### src/rtl/mem_access_stage_pkg.sv
// Shared MEM-stage types: FSM state encoding, default widths and the MEM/WB register bundle.
package mem_access_stage_pkg;

    localparam int MEM_ADDR_W = 16;
    localparam int MEM_DATA_W = 32;

    typedef enum logic {
        IDLE = 1'b0,
        REQ  = 1'b1
    } mem_state_t;

    typedef struct packed {
        logic                  valid;
        logic                  rf_we;
        logic [MEM_DATA_W-1:0] data;
        logic                  next_pc;
        logic                  rf_d_sel;
        logic                  err;
    } mem_wb_t;

    // An instruction needs the data memory when it is a real load or store.
    function automatic logic is_access(input logic valid, input logic we, input logic rd_sel);
        return valid & (we | rd_sel);
    endfunction

endpackage

### src/rtl/mem_timeout_cnt.sv
// Cycle counter for an outstanding memory request; expired marks the last allowed REQ cycle.
module mem_timeout_cnt #(
    parameter int TIMEOUT = 15
) (
    input  logic clk,
    input  logic rst,
    input  logic clear,
    input  logic enable,
    output logic expired
);

    localparam int CNT_W = $clog2(TIMEOUT + 1);

    logic [CNT_W-1:0] count_r;

    // Counter register: clear has priority over increment.
    always_ff @(posedge clk) begin
        if (rst) begin
            count_r <= {CNT_W{1'b0}};
        end else if (clear) begin
            count_r <= {CNT_W{1'b0}};
        end else if (enable) begin
            count_r <= count_r + {{(CNT_W-1){1'b0}}, 1'b1};
        end else begin
            count_r <= count_r;
        end
    end

    assign expired = (count_r == CNT_W'(TIMEOUT - 1));

endmodule

### src/rtl/mem_access_stage.sv
// MEM pipeline stage: req/ack data-memory access with upstream stall and MEM/WB output register.
// The MEM/WB bundle width comes from the package, so DATA_W must stay equal to MEM_DATA_W.
module mem_access_stage
    import mem_access_stage_pkg::*;
#(
    parameter int ADDR_W  = MEM_ADDR_W,
    parameter int DATA_W  = MEM_DATA_W,
    parameter int TIMEOUT = 15
) (
    input  logic              clk,
    input  logic              rst,
    input  logic              in_valid,
    input  logic              in_dm_we,
    input  logic [DATA_W-1:0] in_alu_res,
    input  logic [DATA_W-1:0] in_store_data,
    input  logic [ADDR_W-1:0] in_dm_addr,
    input  logic              in_next_pc,
    input  logic              in_rf_d_sel,
    output logic              stall,
    output logic              dm_req,
    output logic              dm_we,
    output logic [ADDR_W-1:0] dm_addr,
    output logic [DATA_W-1:0] dm_wdata,
    input  logic [DATA_W-1:0] dm_rdata,
    input  logic              dm_ack,
    output logic              wb_valid,
    output logic              wb_rf_we,
    output logic [DATA_W-1:0] wb_data,
    output logic              wb_next_pc,
    output logic              wb_rf_d_sel,
    output logic              wb_err
);

    mem_state_t state_r;
    mem_state_t state_nxt_s;
    mem_wb_t    wb_r;
    mem_wb_t    wb_nxt_s;
    logic       is_acc_s;
    logic       cnt_clr_s;
    logic       cnt_en_s;
    logic       expired_s;

    assign is_acc_s = is_access(in_valid, in_dm_we, in_rf_d_sel);

    mem_timeout_cnt #(.TIMEOUT(TIMEOUT)) u_timeout_cnt (
        .clk     (clk),
        .rst     (rst),
        .clear   (cnt_clr_s),
        .enable  (cnt_en_s),
        .expired (expired_s)
    );

    // State and MEM/WB register.
    always_ff @(posedge clk) begin
        if (rst) begin
            state_r <= IDLE;
            wb_r    <= '0;
        end else begin
            state_r <= state_nxt_s;
            wb_r    <= wb_nxt_s;
        end
    end

    // Next state, stall, counter control and next MEM/WB contents.
    always_comb begin
        state_nxt_s       = state_r;
        stall             = 1'b0;
        cnt_clr_s         = 1'b1;
        cnt_en_s          = 1'b0;
        wb_nxt_s          = wb_r;
        wb_nxt_s.valid    = 1'b0;
        case (state_r)
            IDLE: begin
                if (is_acc_s) begin
                    stall       = 1'b1;
                    state_nxt_s = REQ;
                end else if (in_valid) begin
                    wb_nxt_s = '{valid: 1'b1, rf_we: 1'b1, data: in_alu_res,
                                 next_pc: in_next_pc, rf_d_sel: in_rf_d_sel, err: 1'b0};
                end else begin
                    wb_nxt_s.valid = 1'b0;
                end
            end
            REQ: begin
                cnt_clr_s = 1'b0;
                // Ack beats a coincident timeout.
                if (dm_ack) begin
                    state_nxt_s = IDLE;
                    cnt_clr_s   = 1'b1;
                    wb_nxt_s    = '{valid: 1'b1, rf_we: ~in_dm_we,
                                    data: in_rf_d_sel ? dm_rdata : in_alu_res,
                                    next_pc: in_next_pc, rf_d_sel: in_rf_d_sel, err: 1'b0};
                end else if (expired_s) begin
                    state_nxt_s = IDLE;
                    cnt_clr_s   = 1'b1;
                    wb_nxt_s    = '{valid: 1'b1, rf_we: 1'b0, data: {DATA_W{1'b0}},
                                    next_pc: in_next_pc, rf_d_sel: in_rf_d_sel, err: 1'b1};
                end else begin
                    stall    = 1'b1;
                    cnt_en_s = 1'b1;
                end
            end
            default: begin
                state_nxt_s = IDLE;
            end
        endcase
    end

    assign dm_req      = (state_r == REQ);
    assign dm_we       = dm_req & in_dm_we;
    assign dm_addr     = dm_req ? in_dm_addr : {ADDR_W{1'b0}};
    assign dm_wdata    = dm_req ? in_store_data : {DATA_W{1'b0}};

    assign wb_valid    = wb_r.valid;
    assign wb_rf_we    = wb_r.rf_we;
    assign wb_data     = wb_r.data;
    assign wb_next_pc  = wb_r.next_pc;
    assign wb_rf_d_sel = wb_r.rf_d_sel;
    assign wb_err      = wb_r.err;

endmodule

### config.mk
export PLATFORM = asap7
export DESIGN_NAME = mem_access_stage
export DESIGN_NICKNAME = d
export VERILOG_FILES = /design/src/rtl/mem_access_stage_pkg.sv /design/src/rtl/mem_timeout_cnt.sv /design/src/rtl/mem_access_stage.sv
export SDC_FILE = /design/constraint.sdc
export NUM_CORES = 1
export LEC_CHECK = 0
export ABC_AREA = 0
export BUFFER_PORTS_ARGS = -buffer_cell BUFx4_ASAP7_75t_R
export CAP_MARGIN = 0
export CORE_ASPECT_RATIO = 1.75
export CORE_MARGIN = 3
export CORE_UTILIZATION = 39
export CORNER = BC
export CTS_CLUSTER_DIAMETER = 50
export DETAILED_ROUTE_END_ITERATION = 12
export HOLD_SLACK_MARGIN = 3.0
export PLACE_DENSITY_LB_ADDON = 0.3
export SETUP_SLACK_MARGIN = 50.0
export SYNTH_ARGS = -nofsm -noshare
export SYNTH_HDL_FRONTEND = slang
export SYNTH_HIERARCHICAL = 1
export SYNTH_MINIMUM_KEEP_SIZE = 0
export SYNTH_SLANG_ARGS = --single-unit
export TNS_END_PERCENT = 20
### constraint.sdc
# times in ps, capacitances in fF
create_clock -name clk -period 210 [get_ports clk]
set_clock_uncertainty 20 [all_clocks]
set_input_delay 21 -clock clk [delete_from_list [all_inputs] [get_ports clk]]
set_output_delay 21 -clock clk [all_outputs]
set_load 1 [all_outputs]
==> impl_metrics.yaml, run 1 <==
critical_path:
  worst_path_max_stage_delay_ps: 42
  worstPathCellList: "NOR2x1 -> AND3x1 -> OR2x2 -> NOR2x2 -> AO21x1 -> BUFx4f"
  worst-setup-path-type: "reg -> out"
  critical_path_required_ps: 169
  critical_path_launch_point_type: "flop"
  timing.critical_path.to_type: "output port"
  worst-endpoint-arrival_ps: 182
  worst_path_dominant_cell_family: "simple AND/OR/NAND/NOR gates"
  count_of_buffering_cells_on_the_critical_path_with_inverters_included: 1
  cpMaxStageDelayCell: "DFFHQNx1_ASAP7_75t_R"
  path_max_fanout: 2
drt:
  drt_wl_total_mm: 2.12
  dr.first_iter.drc_count: 155
  vias: 4957
  m3_wirelength_um: 940
  drt-pass1-iter-count: 4
  via_per_inst: 6.51
  avgRoutedWirePerCell_um: 2.78
  drc: 0
  drt-m2-wl_um: 473
  routed-wl-m4_um: 271
  final_antenna_net_count: 0
power:
  leakagePower_uw: 0.0582
  netSwitchingFraction_pct: 27.5
  sequentialPowerShare_pct: 35.9
  p_sw_uw: 252
  pwr-share-comb_pct: 46.0
  power.density_nw_per_um2: 11700
  cellInternalPower_uw: 664
  worst_ir_drop_vdd_mv: 4.56
  clock_power_share_pct: 18.1
  finalPower_uw: 917
sta:
  rsz0062_at_grt: "true"
  final_hold_viol_count: 0
  final.setup.tns_ps: -215
  final_period_demand_of_the_worst_path_ps: 223
  fmax_ghz: 4.49
  slew_headroom_pct: 83.5
  period_share_pct: 106
  timing.final.ws_setup_ps: -12.5
  setup_violations: 33
  drv_slew: 0
  timing_worst_slew_pin_value_ps: 52.9
cells_and_area:
  area_growth_pct: 90.1
  layout-drive-gt1-share_pct: 74.8
  stdcell_count: 762
  num_antenna_cells: 0
  num-nets-final: 783
  fin_area_um2: 78.1
placement:
  dpl.cell_count: 652
  postPlaceCellArea_um2: 64.8
  port-buffer-count: 206
  gpl.final_weighted_congestion: 0.558
  hpwl_mm: 1.60
clock_tree:
  cts_tree: "built"
  clkSlewWorstSetupHoldPaths_ps: 18
  clock_tree.root_cell: "BUFx4_ASAP7_75t_R"
  numCtsBuffers: 5
  cts.path.max_buffers: 2
  cts_num_sinks: 42
  cts_htree_levels: 2
  insertion_delay_ps: 42
grt:
  grt-ovfl-total: 0
  track_usage_pct: 9.02
  grt_pass1_wl_mm: 2.98
  grt_start_max_net_pins: 23
  grt_pass1_vias: 5038
worst_hold_path:
  timing.hold.worst.class: "in -> reg"
outcome:
  run_status: "complete, but fails checks"
  violated_checks: "setup timing"
yosys:
  postSynthCellCount: 359
  seq_area_frac_synth_pct: 29.8
  postSynthAreaPerCell_um2: 0.114
  synth_area_um2: 41.1
  yosys_register_bits: 42
  synth_warn: 33
  post_synth_num_cell_types: 27
  synth.net_count: 478
die:
  rows: 49
  fp.coreArea_um2: 102
  initial_core_util_pct: 40.2
  die_area_um2: 269
  die_width_um: 13.8
  die_h_um: 19.6
  design.portCount: 207
flow_run:
  max_cap_viol_count: 0
[routing by layer]
layer	up-vias	track usage (%)	part of all wire, %
M1	1874	-	-
M2	2504	11.6	22
M3	393	17.2	44
M4	186	5.77	13
M5	0	10.5	20
M6	0	0	0
M7	-	0	0
[sequential cells by signal (all words and copies together), names as in the netlist]
register               flops
dm_req                     1
u_timeout_cnt/count_r      4
wb_data                   32
wb_err                     1
wb_next_pc                 1
wb_rf_d_sel                1
wb_rf_we                   1
wb_valid                   1
[stage by stage]
step	utilization [%]	hold slack, ps	worst slack, ps
after global routing	76.5	4.11	-18.1
final	76.5	5.11	-12.5
after CTS	75.6	3.97	-11.2
after floorplan	-	-3.74	1.60
after detailed placement	63.4	18.5	-0.556
after global placement	63.4	18.5	2.03
[worst min-delay path: stages]
cell	delay, ps
BUFx2_ASAP7_75t_R	11
BUFx4_ASAP7_75t_R	17
AO32x1_ASAP7_75t_R	16
AO22x1_ASAP7_75t_R	15
[what timing repair did]
action / CTS / global route
pin swaps: 31 / 30
hold buffers: 85 / 0
cloned: 6 / 2
gates resized for setup: 122 / 13
setup endpoints to repair: 93 / 93
setup buffers: 7 / 3
endpoints found under the hold margin: 36 / 0
[synthesized netlist by cell type, drive strengths merged]
cell / instances / share of area (%)
OA21: 70 / 17
DFFHQN: 42 / 30
AO32: 25 / 7.1
OR3: 1 / 0.21
AO21: 14 / 3.1
AND5: 2 / 0.57
OA211: 10 / 2.8
AOI22: 1 / 0.35
AND2: 68 / 15
OR4: 1 / 0.25
AND3: 2 / 0.43
BUF: 34 / 6.6
AND4: 22 / 5.5
AO22: 2 / 0.67
AOI211: 1 / 0.43
AO221: 9 / 3.2
AOI21: 1 / 0.28
INV: 47 / 5.1
NOR2: 6 / 1.4
OR2: 1 / 0.21
[area by class of cell]
class | instances | area, µm²
Tap cell | 98 | 2.86
Sequential cell | 42 | 12.2
Timing Repair Buffer | 332 | 34.0
Inverter | 47 | 2.13
Multi-Input combinational cell | 236 | 26.2
Fill cell | 469 | 24.0
Clock buffer | 7 | 0.656
[cell families (layout without fill, tap and decap cells)]
group	after synthesis	in the layout	synth area share [%]
flops	42	42	29.8
buf+inv	81	386	11.7
simple gates	103	103	23.2
compound gates	133	133	35.3
[worst paths after layout]
check,slack [ps],startpoint,end,cells after the start
worst max register to register,-11,u_timeout_cnt/count_r[2],wb_data[27],8
worst min register to register,24,wb_rf_we,wb_rf_we,1
worst max-delay path,-13,u_timeout_cnt/count_r[2],stall,6
worst min-delay path,5,dm_rdata[25],wb_data[25],4
[cells in the final DEF (no fill, tap or decap)]
master / n
AND4x1_ASAP7_75t_R: 22
BUFx2_ASAP7_75t_R: 87
AOI211x1_ASAP7_75t_R: 1
BUFx6f_ASAP7_75t_R: 49
NOR2x1_ASAP7_75t_R: 4
AO21x2_ASAP7_75t_R: 2
AO22x1_ASAP7_75t_R: 1
AND5x1_ASAP7_75t_R: 2
AO21x1_ASAP7_75t_R: 12
INVx1_ASAP7_75t_R: 43
AO221x1_ASAP7_75t_R: 9
DFFHQNx1_ASAP7_75t_R: 42
INVx2_ASAP7_75t_R: 3
AO32x1_ASAP7_75t_R: 25
AND3x1_ASAP7_75t_R: 2
AND2x2_ASAP7_75t_R: 31
AOI21x1_ASAP7_75t_R: 1
BUFx3_ASAP7_75t_R: 22
AOI22x1_ASAP7_75t_R: 1
INVx3_ASAP7_75t_R: 1
AO22x2_ASAP7_75t_R: 1
OA21x2_ASAP7_75t_R: 70
NOR2x2_ASAP7_75t_R: 2
BUFx4_ASAP7_75t_R: 175
OA211x2_ASAP7_75t_R: 10
BUFx12f_ASAP7_75t_R: 5
AND2x4_ASAP7_75t_R: 37
OR3x1_ASAP7_75t_R: 1
BUFx4f_ASAP7_75t_R: 1
OR4x1_ASAP7_75t_R: 1
OR2x2_ASAP7_75t_R: 1
[power groups by stage]
stage                     clock network [µW]  registers, µW  logic [µW]
after global routing                     174            329         436
final                                    166            329         421
after global placement                     0            340         326
after CTS                                167            329         412
after floorplan                            0            339         167
after detailed placement                   0            340         329
(Power assumes the default switching activity.)
==> run 2, diff against run 1 <==
--- a/config.mk
+++ b/config.mk
@@ -10,7 +10,7 @@
 export CAP_MARGIN = 0
 export CORE_ASPECT_RATIO = 1.75
 export CORE_MARGIN = 3
-export CORE_UTILIZATION = 39
+export CORE_UTILIZATION = 40
 export CORNER = BC
 export CTS_CLUSTER_DIAMETER = 50
 export DETAILED_ROUTE_END_ITERATION = 12
==> impl_metrics.yaml, run 2 (synthesis results as in run 1) <==
critical_path:
  worstPathCellList: "NOR2x1 -> AND3x1 -> OR2x2 -> NOR2x2 -> BUFx6f -> AO21x1 -> BUFx4f"
  worst-endpoint-arrival_ps: 196
  worst_path_max_stage_delay_ps: 42
  regToRegEndpoint: "wb_data[11]"
  worst_path_dominant_cell_family: "simple AND/OR/NAND/NOR gates"
  setup.reg_to_reg.worst_slack_ps: -9
  worst-setup-path-type: "reg -> out"
  critical_path_required_ps: 169
  cpMaxStageDelayCell: "DFFHQNx1_ASAP7_75t_R"
  critical_path_launch_point_type: "flop"
  path_max_fanout: 2
  worst_r2r_path_depth: 8
  critical_path.reg2reg.startpoint: "u_timeout_cnt/count_r[1]"
  count_of_buffering_cells_on_the_critical_path_with_inverters_included: 2
  timing.critical_path.to_type: "output port"
sta:
  slew_headroom_pct: 71.4
  final_period_demand_of_the_worst_path_ps: 237
  period_share_pct: 113
  setup_violations: 41
  final_hold_viol_count: 0
  drv_slew: 0
  rsz0062_at_grt: "true"
  fmax_ghz: 4.23
  timing.final.ws_setup_ps: -26.7
  timing_worst_slew_pin_value_ps: 91.6
cells_and_area:
  commonest_non_fill_non_tap_cell_in_the_layout: "BUFx4_ASAP7_75t_R"
  num_antenna_cells: 0
  stdcell_count: 758
  num-nets-final: 781
  final_cell_mix: "BUFx4_ASAP7_75t_R (193), BUFx2_ASAP7_75t_R (85), OA21x2_ASAP7_75t_R (70)"
  area_growth_pct: 83.9
  layout.filler_cells: 479
  sequential_cell_area_um2: 12.2
  layout-drive-gt1-share_pct: 74.8
  finish.utilization_pct: 76.6
  largest_register_ff_count: 32
  multiInputGateArea_um2: 25.1
placement:
  hpwl_mm: 1.59
  gpl.final_weighted_congestion: 0.607
  port-buffer-count: 206
  dpl.cell_count: 649
  place_ws_ps: 3.96
grt:
  m3_resource_use_gr_pct: 16.4
  grt_most_used_layer: "M3"
  grt_pass1_vias: 4666
  use_m4_pct: 5.79
  track_usage_pct: 8.63
  grtUsagem2_pct: 11.3
  grt_pass1_wl_mm: 2.78
  grt_start_max_net_pins: 46
  grt-ovfl-total: 0
drt:
  dr.first_iter.drc_count: 128
  drt-pass1-iter-count: 4
  vias: 4902
  drt_wl_total_mm: 2.04
  avgRoutedWirePerCell_um: 2.69
  drc: 0
  via_per_inst: 6.47
  final_antenna_net_count: 0
outcome:
  run_status: "complete, but fails checks"
  violated_checks: "setup timing"
die:
  die_area_um2: 265
  initial_core_util_pct: 41.7
  die_h_um: 19.4
  fp.coreArea_um2: 98.7
  rows: 48
  design.portCount: 207
  die_width_um: 13.7
worst_hold_path:
  whs_path_depth: 4
  holdPathEnd: "wb_data[25]"
  worst_hold_path_startpoint: "dm_rdata[25]"
  timing.hold.worst.class: "in -> reg"
power:
  pwr-share-comb_pct: 44.2
  netSwitchingFraction_pct: 27.8
  finalPower_uw: 899
  power.density_nw_per_um2: 11900
  leakagePower_uw: 0.0547
  cellInternalPower_uw: 649
  sequentialPowerShare_pct: 36.5
  p_sw_uw: 250
  clock_power_share_pct: 19.3
  worst_ir_drop_vdd_mv: 3.87
clock_tree:
  cts_tree: "built"
  cts_htree_levels: 2
  cts_num_sinks: 42
  cts.path.max_buffers: 2
  numCtsBuffers: 5
  clock_tree.root_cell: "BUFx4_ASAP7_75t_R"
  clkSlewWorstSetupHoldPaths_ps: 19
  insertion_delay_ps: 42
flow_run:
  max_cap_viol_count: 0
run 2: changes by cell type in the layout (fill, tap and decap cells not counted):
cell,delta
AND2x4_ASAP7_75t_R,-19
BUFx2_ASAP7_75t_R,-2
BUFx4_ASAP7_75t_R,+18
BUFx4f_ASAP7_75t_R,+2
INVx4_ASAP7_75t_R,+1
INVx2_ASAP7_75t_R,-1
BUFx6f_ASAP7_75t_R,-21
INVx3_ASAP7_75t_R,+1
BUFx12f_ASAP7_75t_R,-2
BUFx3_ASAP7_75t_R,+2
AND2x2_ASAP7_75t_R,+19
run 2: worst max path at each step:
stage	start	end	cells past startpoint
final	u_timeout_cnt/count_r[1]	stall	7
after global routing	u_timeout_cnt/count_r[1]	stall	7
after CTS	u_timeout_cnt/count_r[1]	stall	7
after detailed placement	u_timeout_cnt/count_r[2]	wb_data[25]	7
after global placement	u_timeout_cnt/count_r[2]	wb_data[23]	7
after floorplan	u_timeout_cnt/count_r[1]	wb_data[26]	7
run 2: power by group through the flow:
| stage | logic, µW | registers, µW | clock network, µW |
|---|---|---|---|
| global route | 410 | 329 | 183 |
| global placement | 325 | 340 | 0 |
| detailed placement | 328 | 340 | 0 |
| finish | 397 | 328 | 174 |
| CTS | 366 | 328 | 174 |
| floorplan | 167 | 339 | 0 |
run 2: what timing repair did:
action | CTS | global route
endpoints found under the hold margin | 36 | 1
hold buffers | 84 | 1
resized for setup | 2 | 67
pin swaps | 6 | 21
endpoints found under the setup margin | 93 | 93
gates cloned | 0 | 4
setup buffers | 4 | 9
run 2: metrics by stage:
step	cell area [µm²]	TNS [ps]	hold WS [ps]
global route	75.6	-341	4.32
finish	75.6	-186	4.86
detailed placement	64.7	0	18.6
CTS	71.9	-876	3.12
global placement	64.7	0	18.9
floorplan	41.2	0	-3.74
run 2: final cells by class:
cell class	count	share of cell area [%]
Clock buffer	6	0.830
Clock inverter	1	0.0965
Inverter	47	2.86
Multi-Input combinational cell	236	33.2
Sequential cell	42	16.2
Tap cell	96	3.70
Timing Repair Buffer	330	43.1
run 2: tightest hold or removal path, stage by stage:
cell and delay [ps]:
BUFx2_ASAP7_75t_R 11, BUFx4_ASAP7_75t_R 17, AO32x1_ASAP7_75t_R 15, AO22x1_ASAP7_75t_R 15
run 2: per-layer routing:
metal	up-vias	wire, µm
M1	1870	-
M2	2425	465
M3	424	913
M4	183	276
M5	0	386
M6	0	0
M7	-	0
==> run 3, diff against run 2 <==
--- a/config.mk
+++ b/config.mk
@@ -8,7 +8,7 @@
 export ABC_AREA = 0
 export BUFFER_PORTS_ARGS = -buffer_cell BUFx4_ASAP7_75t_R
 export CAP_MARGIN = 0
-export CORE_ASPECT_RATIO = 1.75
+export CORE_ASPECT_RATIO = 0.8
 export CORE_MARGIN = 3
 export CORE_UTILIZATION = 40
 export CORNER = BC
@@ -19,7 +19,5 @@
 export SETUP_SLACK_MARGIN = 50.0
 export SYNTH_ARGS = -nofsm -noshare
 export SYNTH_HDL_FRONTEND = slang
-export SYNTH_HIERARCHICAL = 1
-export SYNTH_MINIMUM_KEEP_SIZE = 0
 export SYNTH_SLANG_ARGS = --single-unit
 export TNS_END_PERCENT = 20
==> impl_metrics.yaml, run 3 <==
critical_path:
  worst-endpoint-arrival_ps: 170
  timing.critical_path.to_type: "output port"
  worst_r2r_path_depth: 5
  worst_path_dominant_cell_family: "flip-flops"
  path_max_fanout: 4
  worstPathCellList: "BUFx3 -> OA21x2 -> INVx1 -> AND2x4 -> BUFx6f"
  critical_path_required_ps: 169
  critical_path_launch_point_type: "flop"
  cp_num_cells: 5
  worst-setup-path-type: "reg -> out"
  cpMaxStageDelayCell: "DFFHQNx2_ASAP7_75t_R"
  worst_path_max_stage_delay_ps: 51
  count_of_buffering_cells_on_the_critical_path_with_inverters_included: 3
cells_and_area:
  final_cell_mix: "BUFx4_ASAP7_75t_R (188), BUFx2_ASAP7_75t_R (183), AND2x2_ASAP7_75t_R (53)"
  num-nets-final: 821
  fin_area_um2: 80.7
  commonest_non_fill_non_tap_cell_in_the_layout: "BUFx4_ASAP7_75t_R"
  layout-drive-gt1-share_pct: 73.1
  num_antenna_cells: 0
  area_growth_pct: 99.9
  layout.filler_cells: 389
  largest_register_ff_count: 32
drt:
  vias: 4795
  drt_wl_total_mm: 2.03
  drc: 0
  via_per_inst: 6.25
  avgRoutedWirePerCell_um: 2.65
  drt-pass1-iter-count: 4
  dr.first_iter.drc_count: 102
  final_antenna_net_count: 0
sta:
  final_period_demand_of_the_worst_path_ps: 211
  timing.final.ws_setup_ps: -1.03
  final_hold_viol_count: 0
  setup_violations: 7
  timing_worst_slew_pin_value_ps: 70.7
  period_share_pct: 100
  drv_slew: 0
  fmax_ghz: 4.74
  rsz0062_at_grt: "true"
  slew_headroom_pct: 77.9
yosys:
  synthFlopType: "DFFHQNx1_ASAP7_75t_R"
  seq_area_frac_synth_pct: 30.4
  synth_async_sr_flop_share_pct: 0
  synth_area_um2: 40.3
  postSynthAreaPerCell_um2: 0.133
  synth.net_count: 422
  yosys-top-cells-count: "AND2x2_ASAP7_75t_R (71), INVx1_ASAP7_75t_R (46), DFFHQNx1_ASAP7_75t_R (42)"
  post-synth-top-count-cell: "AND2x2_ASAP7_75t_R"
  yosys_register_bits: 42
  post-synth-top-area-cell: "DFFHQNx1_ASAP7_75t_R"
  post_synth_num_cell_types: 29
  synth_warn: 1
  postSynthCellCount: 303
  yosys.area.top_type_share_pct: 30.4
  synth.top_cells.by_area: "DFFHQNx1_ASAP7_75t_R (30%), AOI221x1_ASAP7_75t_R (17%), AND2x2_ASAP7_75t_R (15%), AOI22x1_ASAP7_75t_R (6.5%), OAI22x1_ASAP7_75t_R (5.8%)"
die:
  fp.coreArea_um2: 96.6
  die_area_um2: 258
  rows: 32
  design.portCount: 207
  die_width_um: 17.2
  initial_core_util_pct: 41.8
  die_h_um: 15.0
outcome:
  run_status: "complete, but fails checks"
  violated_checks: "setup timing"
power:
  power.density_nw_per_um2: 12500
  leakagePower_uw: 0.0538
  finalPower_uw: 1010
  worst_ir_drop_vdd_mv: 7.49
placement:
  postPlaceCellArea_um2: 62.3
  hpwl_mm: 1.41
  port-buffer-count: 206
  gpl.final_weighted_congestion: 0.561
grt:
  track_usage_pct: 8.10
  grt_pass1_vias: 4396
  grt_start_max_net_pins: 29
  grt_pass1_wl_mm: 2.57
  grt-ovfl-total: 0
worst_hold_path:
  timing.hold.worst.class: "in -> reg"
  whs_path_depth: 5
clock_tree:
  insertion_delay_ps: 43
  numCtsBuffers: 5
  cts_tree: "built"
  cts.path.max_buffers: 2
  clkSlewWorstSetupHoldPaths_ps: 22
  cts_htree_levels: 2
  cts_num_sinks: 42
  clock_tree.root_cell: "BUFx4_ASAP7_75t_R"
flow_run:
  max_cap_viol_count: 0
==> run 3: path summary, 6_finish.rpt <==
check | from | end | slack, ps
worst max-delay path | dm_req | stall | -1
worst max register to register | dm_req | wb_data[9] | -0.7
worst min-delay path | in_alu_res[1] | wb_data[1] | 3
worst min register to register | wb_next_pc | wb_next_pc | 15
==> run 3: area by class of cell <==
cell class / instances / area (µm²) / share of cell area, %
Clock buffer: 6 / 0.744 / 0.922
Sequential cell: 42 / 12.3 / 15.2
Timing Repair Buffer: 420 / 39.0 / 48.4
Inverter: 47 / 2.14 / 2.66
Multi-Input combinational cell: 185 / 24.3 / 30.2
Tap cell: 64 / 1.87 / 2.31
Timing Repair inverter: 1 / 0.0729 / 0.0904
Clock inverter: 2 / 0.190 / 0.235
==> run 3: where the power goes <==
group | switching [µW] | leakage, µW | internal, µW
sequential | 15.9 | 0.00694 | 331
combinational | 172 | 0.0461 | 278
clock | 115 | 0.000756 | 96.6
total | 302 | 0.0538 | 705
==> run 3: stage by stage <==
stage	instances	utilization [%]	hold WS, ps	setup TNS [ps]	setup WS, ps
4_1_cts	694	75.6	-21.6	0	0.996
3_3_place_gp	560	64.5	14.4	0	12.9
5_1_grt	767	83.5	3.20	-33.0	-3.94
2_1_floorplan	303	-	4.72	0	18.3
3_5_place_dp	560	64.5	14.9	0	9.84
6_report	767	83.5	2.82	-4.58	-1.03
==> run 3: worst min-delay path, stage by stage <==
cell,delay [ps]
BUFx2_ASAP7_75t_R,11
BUFx4_ASAP7_75t_R,17
BUFx2_ASAP7_75t_R,14
AOI221x1_ASAP7_75t_R,10
OAI22x1_ASAP7_75t_R,7
==> run 3: what timing repair did <==
item                                    4_1_cts  5_1_grt
pin swaps                                     3       12
cloned                                        3        3
resized for setup                            16       70
hold buffers                                117       66
hold endpoints to repair                     40       32
setup buffers                                 6        4
endpoints found under the setup margin       92       94
==> run 3: cell families after synthesis <==
group | after synthesis | share of synthesized area [%]
AOI/OAI and AO/OA | 95 | 37.4
and+or+nand+nor | 89 | 19.6
buffers and inverters | 76 | 12.3
DFF | 42 | 30.4
xor gates and xnor gates | 1 | 0.398
==> run 3: per-layer routing <==
layer	up-vias	share of wire, %	GRT usage [%]	wire length [µm]
M1	1847	-	-	-
M2	2457	28	12.9	577
M3	388	41	12.3	834
M4	101	21	10.1	416
M5	2	9.7	5.77	196
M6	0	0.15	0	3
M7	-	0	0	0
